## config.mk

```make
export PLATFORM = ihp-sg13g2
export DESIGN_NAME = imem_load_arbiter
export DESIGN_NICKNAME = d
export VERILOG_FILES = /design/src/rtl/imem_pkg.sv /design/src/rtl/imem_load_arbiter.sv
export SDC_FILE = /design/constraint.sdc
export NUM_CORES = 1
export LEC_CHECK = 0
export ABC_AREA = 1
export CORE_MARGIN = 20
export CORE_UTILIZATION = 50
export DETAILED_ROUTE_END_ITERATION = 12
export DONT_BUFFER_PORTS = 1
export GPL_TIMING_DRIVEN = 0
export HOLD_SLACK_MARGIN = 0.05
export PLACE_DENSITY = 0.68
export SETUP_SLACK_MARGIN = 0.2
export SLEW_MARGIN = 10
export SYNTH_ARGS = -nofsm -noshare
export SYNTH_HDL_FRONTEND = slang
export SYNTH_SLANG_ARGS = --single-unit
```

## constraint.sdc

```tcl
create_clock -name clock -period 0.8 [get_ports clock]
set_input_delay 0.04 -clock clock [delete_from_list [all_inputs] [get_ports clock]]
set_output_delay 0.04 -clock clock [all_outputs]
set_load 0.005 [all_outputs]
```

## src/rtl/imem_pkg.sv

```systemverilog
// Shared types and constants for the instruction-memory load arbiter.
package imem_pkg;

  localparam int          IMEM_DEPTH  = 128;
  localparam int          IMEM_ADDR_W = 7;
  localparam logic [31:0] NOP_WORD    = 32'h0000_0000;

  typedef enum logic [1:0] {
    IDLE = 2'd0,
    LOAD = 2'd1,
    DONE = 2'd2,
    RUN  = 2'd3
  } imem_state_e;

endpackage

```

## src/rtl/imem_load_arbiter.sv

```systemverilog
// Instruction memory load arbiter: shares one external memory port between a
// boot loader (write) and the instruction fetch path (read), holding fetch
// until an image is loaded or fetch is released directly.
// Optional feature: define IMEM_LOAD_CHECKSUM_EN to build the XOR checksum of
// accepted loader words; otherwise load_csum is tied to zero.
//
// state | meaning
// ------+------------------------------------------------------------
// IDLE  | after reset, fetch stalled, waiting for load_start or run_en
// LOAD  | accepting loader words, writing them to sequential addresses
// DONE  | one-cycle load_done pulse, fetch still stalled
// RUN   | fetch owns the memory; load_start triggers a reload
module imem_load_arbiter
  import imem_pkg::*;
#(
  parameter int DEPTH  = IMEM_DEPTH,
  parameter int ADDR_W = IMEM_ADDR_W
) (
  input  logic              clock,
  input  logic              reset,
  input  logic              load_start,
  input  logic              run_en,
  input  logic              load_valid,
  input  logic [31:0]       load_data,
  input  logic              load_last,
  output logic              load_ready,
  output logic              load_done,
  output logic [ADDR_W:0]   load_count,
  output logic [31:0]       load_csum,
  input  logic [ADDR_W-1:0] fetch_addr,
  output logic [31:0]       fetch_data,
  output logic              fetch_hold,
  output logic [ADDR_W-1:0] mem_addr,
  output logic [31:0]       mem_wdata,
  output logic              mem_we,
  input  logic [31:0]       mem_rdata
);

  // Count value held by the beat that fills the memory; the load ends there
  // so the counter never wraps.
  localparam logic [ADDR_W:0] CNT_LAST = (ADDR_W+1)'(DEPTH - 1);
  localparam logic [ADDR_W:0] CNT_ONE  = (ADDR_W+1)'(1);

  imem_state_e       state_q;
  imem_state_e       state_d;
  logic [ADDR_W:0]   count_d;

  // Next state, next count and all outputs decoded from the registered state.
  always_comb begin
    state_d    = state_q;
    count_d    = load_count;
    load_ready = 1'b0;
    load_done  = 1'b0;
    fetch_hold = 1'b1;
    fetch_data = NOP_WORD;
    mem_addr   = fetch_addr;
    mem_wdata  = '0;
    mem_we     = 1'b0;
    case (state_q)
      IDLE: begin
        if (load_start) begin
          state_d = LOAD;
          count_d = '0;
        end else if (run_en) begin
          state_d = RUN;
        end
      end
      LOAD: begin
        load_ready = 1'b1;
        mem_addr   = load_count[ADDR_W-1:0];
        mem_wdata  = load_data;
        mem_we     = load_valid;
        if (load_valid) begin
          count_d = load_count + CNT_ONE;
          if (load_last || (load_count == CNT_LAST)) begin
            state_d = DONE;
          end
        end
      end
      DONE: begin
        load_done = 1'b1;
        state_d   = RUN;
      end
      RUN: begin
        fetch_hold = 1'b0;
        fetch_data = mem_rdata;
        if (load_start) begin
          state_d = LOAD;
          count_d = '0;
        end
      end
      default: state_d = IDLE;
    endcase
  end

  // State and load counter registers with synchronous active-low reset.
  always_ff @(posedge clock) begin
    if (!reset) begin
      state_q    <= IDLE;
      load_count <= '0;
    end else begin
      state_q    <= state_d;
      load_count <= count_d;
    end
  end

`ifdef IMEM_LOAD_CHECKSUM_EN
  logic        csum_clr;
  logic        csum_acc;
  logic [31:0] csum_q;

  assign csum_clr = load_start && ((state_q == IDLE) || (state_q == RUN));
  assign csum_acc = load_ready && load_valid;

  // Running XOR of accepted words; cleared when a load is started and held
  // afterwards so software can read it back in RUN.
  always_ff @(posedge clock) begin
    if (!reset) begin
      csum_q <= '0;
    end else if (csum_clr) begin
      csum_q <= '0;
    end else if (csum_acc) begin
      csum_q <= csum_q ^ load_data;
    end
  end

  assign load_csum = csum_q;
`else
  assign load_csum = '0;
`endif

endmodule

```

==> run metrics, run 1 <==
run status=aborted with a tool error; Stop stage=global routing (5_1_grt); tool error=[ERROR DPL-0038] Utilization greater than 100%, impossible to legalize; DP Wirelength=7550 um; post-synthesis cell type count=22; post-GRT worst EP=load_count[4]$_SDFFE_PN0P_/D; mapped cell area=around 2100 sq um; worst ep type=register input; Die Y=105 um; port bufs=0; clk root buf=buf_2; share of the synthesized area in the top cell type=0.280; Die Wd=~100 um; leading area contributor after synthesis=nor2b_1; Rows=16; GPL Wtd Cong=0.737; largest net degree at the start of global routing=11; Num CTS Buffers=3; CTS Sinks=10; Ys Warns=1; clk buf depth=2; starting density of the core=0.542; top cells by area, synth=nor2b_1 28%, dfrbpq_1 23%, buf_1 13%; htree depth=1; Avg Synthesized Cell Area=10.3 sq um; I/O pin count=192; Synth Register Bits=10; Seq/Total Area, Yosys=0.233; cell count after synthesis=about 210
==> timing repair <==
item                                   in CTS
pin swaps                                  14
endpoints found under the hold margin       5
gates resized for setup                   136
setup endpoints to repair                  83
setup buffers                              43
==> per-stage QoR <==
step                      worst slack, ns  TNS, ns  std cells  area (sq um)  hold slack, ns
after CTS                          -0.206    -6.62        294          3650         -0.0367
after detailed placement           -0.302    -6.07        248          2460           0.135
after global placement             -0.125   -0.601        245          2430           0.135
after floorplan                   -0.0256  -0.0416        245          2430           0.126
==> synth_stat cells <==
cell type / number
nor3_1: 4
tiehi: 1
o21ai_1: 8
nor3_2: 1
nand3_1: 3
and2_1: 1
nand2_1: 20
buf_2: 2
inv_1: 12
inv_4: 1
a21oi_1: 10
mux2_1: 1
nor2_1: 15
buf_1: 38
a22oi_1: 1
inv_2: 2
nor2_2: 2
tielo: 1
dfrbpq_1: 10
nand2b_1: 3
nand2_2: 4
nor2b_1: 65
==> logic make-up after synthesis <==
logic type | after synthesis | share of synthesized area
AND/OR/NAND/NOR | 118 | 0.487
buffers and inverters | 55 | 0.183
AO/OA/AOI/OAI | 19 | 0.0827
flip-flops | 10 | 0.233
other | 2 | 0.00689
multiplexers | 1 | 0.00861
==> inputs of run 2 (changes only) <==
- CORE_AREA: not set -> 20 20 111 114
- CORE_MARGIN: 20 -> not set
- CORE_UTILIZATION: 50 -> not set
- DIE_AREA: not set -> 0 0 131 134
- HOLD_SLACK_MARGIN: 0.05 -> not set
- PLACE_DENSITY: 0.68 -> not set
- PLACE_DENSITY_LB_ADDON: not set -> 0.15
- SETUP_SLACK_MARGIN: 0.2 -> not set
- clock period: 0.8 -> 1 ns (I/O delays scaled with it)
==> run 2 against run 1 <==
Against the previous run:
- the run now ends clean
- area after synthesis did not move
- synthesized cell count did not move
==> run metrics, run 2 <==
run status=completed (was aborted with a tool error); worst min path class=in -> reg; Num CTS Buffers=3 (unchanged); Total Wirelength=8230 um; diode count=0; Worst R2R Path Depth=9; P_sw=0.543 mW; Comb pwr share=0.531; Max Slew Vio Count=0; Power, Total=between 1.5 and 2 mW; worst hold path cell count=2; Crit-path slowest cell=dfrbpq_2; min Tclk post-route=0.998 ns; CP bufs+invs=3; Worst path top cell family by delay=simple AND/OR/NAND/NOR gates; tap cells=0; Seq pwr share=0.355; worst skew pair latency=between 0.15 and 0.2 ns; internal power=1.16 mW; residual DRC count=0; Post-synth top cells=65 x nor2b_1, 38 x buf_1, 20 x nand2_1 (unchanged); Synth Register Bits=10 (unchanged); CP Class=reg -> reg; fillers=562; achievable clock frequency=roughly 1 GHz; ys flop type=dfrbpq_1 (unchanged); Sw Ratio=0.320; top cells by area, synth=nor2b_1 28%, dfrbpq_1 23%, buf_1 13% (unchanged); htree depth=1 (unchanged); max-capacitance violation count=0; Compound-Gate Fraction of Synth Area=0.0827 (unchanged); port bufs=0 (unchanged); placed cells=253 (was 248); max-fanout violation count=0; worst vdd ir=0.00277 V; Core ar.=8230 sq um; Seq/Total Area, Yosys=0.233 (unchanged); crit-path cells=inv_4 > nand2_2 > buf_8 > nand3_1 > nand2_2 > inv_4 > o21ai_1 > nand2_1 > nor2_1; simple logic cell fraction of the synthesized area=0.487 (unchanged); mux cell area share after synthesis=0.00861 (unchanged); post-route ant nets=0; clock power share=0.114; post-place setup slack=-0.113 ns (was -0.302 ns); slack of the critical path=~0.0022 ns; Die ar.=roughly 18000 sq um; crit path from=state_q[1]$_SDFFE_PN0P_; largest family of logic cells by synthesized area=simple AND/OR/NAND/NOR gates (unchanged); Biggest register=load_count; post-synthesis cell type count=22 (unchanged); Non-Filler Instances=275; Worst R2R End=load_count[6]$_SDFFE_PN0P_; first-pass GRT wire length=10800 um; reg-to-reg critical path startpoint=state_q[1]$_SDFFE_PN0P_; WL per Instance=29.9 um; starting density of the core=0.256 (was 0.542); CTS clock-pin slew for the worst setup and hold paths=0.04 ns; Avg Synthesized Cell Area=10.3 sq um (unchanged); Setup crit end kind=flop; Layout Nets=between 300 and 400; commonest non-fill, non-tap cell in the layout=buf_1; Cell Pwr Density=around 560 nW/um^2; most frequent cells in the layout=54 x buf_1, 41 x nor2b_1, 32 x tielo; via count=1256; Detailed Routing Iterations Pass 1=4; Die Wd=131 um (was 105 um); Worst-Margin Slew=0.190 ns; hold endpoint=load_count[7]$_SDFFE_PN0P_; xor/xnor share of the synthesized area=0 (unchanged); Die Y=134 um (was 105 um); reg-to-reg setup timing slack=around 0.0022 ns; final setup TNS=0 ns; DR iter-0 viols=38; Ys Warns=1 (unchanged); worst path arrival time=1.05 ns; clk root buf=buf_4 (was buf_2); GPL Wtd Cong=0.649 (was 0.737); count of final setup violators=0; Rows=24 (was 16); Hold Fails Final Rpt=0; vias in the first global route=between 1k and 1.5k; DP Wirelength=7250 um (was 7550 um); max FFs per register=8; GRT Total Usage=0.0585; share of cells above drive strength 1=0.229; fin util=0.369; mapped cell area=2110 sq um (unchanged); vias per inst=4.57; GRT overflow=0; RSZ-0062 raised after global routing=yes; largest net degree at the start of global routing=9; Rel. slew slack=0.924; Crit Path Max Fanout=5; clk buf depth=2 (unchanged); cell count after synthesis=205 (unchanged); post-route cell area=3030 sq um; final period utilization=0.998; antenna violations before repair=0; worst endpoint required time=1.05 ns; share of the synthesized area in the top cell type=0.280 (unchanged); Worst setup SP type=flop; hold slack=0.0754 ns; most frequent cell after synthesis=nor2b_1 (unchanged); largest registers=load_count x8, state_q x2; Post-DP Area=2450 sq um (was 2460 sq um); clock skew after layout=0.000983 ns; TritonCTS clock tree=built; leading area contributor after synthesis=nor2b_1 (unchanged); CTS Sinks=10 (unchanged); Leak=337 nW; I/O pin count=192 (unchanged); Syn-to-layout area delta=44.0%; Max stage delay on crit path=0.21 ns; hold wc startpoint=reset
run 2: cell counts after synthesis:
Identical to the previous run, type by type.
run 2: cell families (layout without fill, tap and decap cells):
family | count (synthesis) | after routing
AOI/OAI and AO/OA | 19 | 19
buffers and inverters | 55 | 85
DFF | 10 | 10
muxes | 1 | 1
other | 2 | 42
and+or+nand+nor | 118 | 118
run 2: worst reg2reg max path: stages (launching register included):
cell,delay (ns)
dfrbpq_2,0.21
inv_4,0.03
nand2_2,0.05
buf_8,0.08
nand3_1,0.13
nand2_2,0.12
inv_4,0.05
o21ai_1,0.10
nand2_1,0.07
nor2_1,0.05
run 2: layout make-up:
type,count,area (sq um),share of cell area
multi-input cells,138,1340,0.443
flip-flops and latches,10,499,0.164
plain buffers,40,394,0.130
repair buffers,27,348,0.115
tie cells,42,305,0.100
inverters,15,99.8,0.0329
clock buffers,3,43.5,0.0144
run 2: layer usage:
| metal | up-vias | track usage | wire, um |
|---|---|---|---|
| Metal5 | - | 0 | 0 |
| Metal4 | 0 | 0 | 24 |
| Metal3 | 6 | 0.0959 | 3830 |
| Metal2 | 549 | 0.145 | 4380 |
| Metal1 | 701 | - | - |
run 2: what timing repair did:
item	in CTS	in global routing
resized for setup	21	48
hold buffers	1	0
endpoints found under the hold margin	5	0
setup buffers	10	9
endpoints found under the setup margin	66	64
pin swaps	3	7
run 2: worst max-delay path by stage:
stage	depth (start not counted)	slack [ns]	endpoint
final	9	0.002	load_count[6]$_SDFFE_PN0P_
after global routing	9	-0.09	load_count[3]$_SDFFE_PN0P_
after CTS	6	-0.02	mem_addr[0]
after detailed placement	8	-0.11	mem_addr[4]
after global placement	7	-0.04	load_count[6]$_SDFFE_PN0P_
after floorplan	8	0.14	load_count[6]$_SDFFE_PN0P_
run 2: power by group through the flow:
stage               clock network [mW]  registers (mW)  logic (mW)
finish                           0.194           0.603       0.902
global route                     0.221           0.604       0.979
CTS                              0.206           0.598       0.616
detailed placement                   0           0.604       0.526
global placement                     0           0.604       0.504
floorplan                            0           0.597       0.391
Power figures use the tool's default switching activity.
==> inputs of run 3 (changes only) <==
- PLACE_DENSITY: not set -> 0.36
- PLACE_DENSITY_LB_ADDON: 0.15 -> not set
==> run 3 against run 2 <==
Against the previous run:
- the run now ends with setup timing unresolved
- cell count down 1.5%
- non-clock buffer count is 4 lower
- routed wire length down 0.34%
- total power fell by 7.5%
- flip-flop and latch count stayed put
- critical endpoint unchanged
- largest cell class unchanged
- largest power group unchanged
==> run metrics, run 3 (synthesized netlist as in run 2, its figures left out) <==
run status=finished with violations (was completed); violated checks=setup timing; Syn-to-layout area delta=37.4% (was 44.0%); reg-to-reg setup timing slack=-0.004 ns (was 0.002 ns); worst min path class=in -> reg (unchanged); Non-Filler Instances=271 (was 275); worst skew pair latency=0.17 ns (about the same); max-fanout violation count=0 (unchanged); DP Wirelength=7350 um (was 7250 um); largest registers=load_count x8, state_q x2 (unchanged); Post-DP Area=2450 sq um (unchanged); clk buf depth=2 (unchanged); residual DRC count=0 (unchanged); RSZ-0062 raised after global routing=yes (unchanged); vias per inst=4.57 (about the same); fillers=570 (was 562); antenna violations before repair=0 (unchanged); tap cells=0 (unchanged); crit-path cells=inv_4 > nand2_2 > buf_8 > nand3_1 > nand2_2 > inv_4 > o21ai_1 > nand2_1 > nor2_2 (was inv_4 > nand2_2 > buf_8 > nand3_1 > nand2_2 > inv_4 > o21ai_1 > nand2_1 > nor2_1); slack of the critical path=-0.00423 ns (was 0.00222 ns); Rows=24 (unchanged); Die Wd=131 um (unchanged); CTS clock-pin slew for the worst setup and hold paths=0.04 ns (about the same); Layout Nets=350 (was 354); Hold Fails Final Rpt=0 (unchanged); commonest non-fill, non-tap cell in the layout=buf_1 (unchanged); most frequent cells in the layout=53 x buf_1, 41 x nor2b_1, 32 x tielo (was 54 x buf_1, 41 x nor2b_1, 32 x tielo); count of final setup violators=2 (was 0); Max stage delay on crit path=0.22 ns (was 0.21 ns); clock skew after layout=0.00131 ns (was 0.000983 ns); Die ar.=17600 sq um (unchanged); Crit-path slowest cell=dfrbpq_2 (unchanged); diode count=0 (unchanged); Rel. slew slack=0.934 (was 0.924); Cell Pwr Density=543 nW/um^2 (was 560 nW/um^2); min Tclk post-route=1.00 ns (was 0.998 ns); achievable clock frequency=0.996 GHz (was 1.00 GHz); post-route ant nets=0 (unchanged); fin util=0.352 (was 0.369); Die Y=134 um (unchanged); max FFs per register=8 (unchanged); Crit Path Max Fanout=5 (unchanged); via count=1239 (was 1256); htree depth=1 (unchanged); Worst setup SP type=flop (unchanged); I/O pin count=192 (unchanged); placed cells=253 (unchanged); DR iter-0 viols=34 (was 38); vias in the first global route=1277 (was 1249); GRT overflow=0 (unchanged); max-capacitance violation count=0 (unchanged); Detailed Routing Iterations Pass 1=4 (unchanged); GRT Total Usage=0.0604 (was 0.0585); Max Slew Vio Count=0 (unchanged); share of cells above drive strength 1=0.214 (was 0.229); final period utilization=1.00 (was 0.998); Setup crit end kind=flop (unchanged); CTS Sinks=10 (unchanged); TritonCTS clock tree=built (unchanged); largest net degree at the start of global routing=9 (unchanged); worst endpoint required time=1.05 ns (about the same); first-pass GRT wire length=11200 um (was 10800 um); Total Wirelength=8200 um (was 8230 um); post-route cell area=2890 sq um (was 3030 sq um); Num CTS Buffers=3 (unchanged); port bufs=0 (unchanged); CP Class=reg -> reg (unchanged); clk root buf=buf_4 (unchanged); post-place setup slack=-0.102 ns (was -0.113 ns); worst vdd ir=0.00679 V (was 0.00277 V); WL per Instance=30.3 um (was 29.9 um); GPL Wtd Cong=0.624 (was 0.649); Power, Total=1.57 mW (was 1.70 mW); worst path arrival time=1.05 ns (about the same); starting density of the core=0.256 (unchanged); final setup TNS=-0.00451 ns (was 0 ns); Leak=343 nW (was 337 nW); hold slack=0.0687 ns (was 0.0754 ns); Worst path top cell family by delay=simple AND/OR/NAND/NOR gates (unchanged); CP bufs+invs=3 (unchanged); Worst-Margin Slew=0.166 ns (was 0.190 ns); Biggest register=load_count (unchanged); Core ar.=8230 sq um (unchanged)
run 3: final cells by class:
type,count,area (sq um),share of cell area
Buffer,40,347,0.120
Tie cell,42,305,0.105
Clock buffer,3,43.5,0.0150
Timing Repair Buffer,23,263,0.0909
Sequential cell,10,497,0.172
Multi-Input combinational cell,138,1340,0.463
Inverter,15,99.8,0.0345
run 3: worst paths after layout:
check,start,to,cells after the start
worst min register to register,load_count[7]$_SDFFE_PN0P_,load_count[7]$_SDFFE_PN0P_,2
worst max-delay path,state_q[1]$_SDFFE_PN0P_,load_count[6]$_SDFFE_PN0P_,9
worst min-delay path,reset,state_q[0]$_SDFFE_PN0P_,2
worst max register to register,state_q[1]$_SDFFE_PN0P_,load_count[6]$_SDFFE_PN0P_,9
run 3: repair_timing:
item / 4_1_cts / 5_1_grt
setup endpoints to repair: 66 / 63
hold buffers: 1 / 0
setup buffers: 12 / 5
pin swaps: 7 / 8
resized for setup: 43 / 17
hold endpoints to repair: 5 / 0
run 3: metal layers:
metal | vias to the layer above | global-route usage | wire, um
Metal3 | 8 | 0.0951 | 3690
Metal5 | - | 0 | 0
Metal1 | 693 | - | -
Metal2 | 538 | 0.155 | 4490
Metal4 | 0 | 0 | 30
run 3: report_power, final:
group	switching [mW]	internal [mW]	total [mW]
Clock	0.0908	0.110	0.201
Combinational	0.405	0.362	0.767
Sequential	0.0260	0.577	0.604
Total	0.522	1.05	1.57
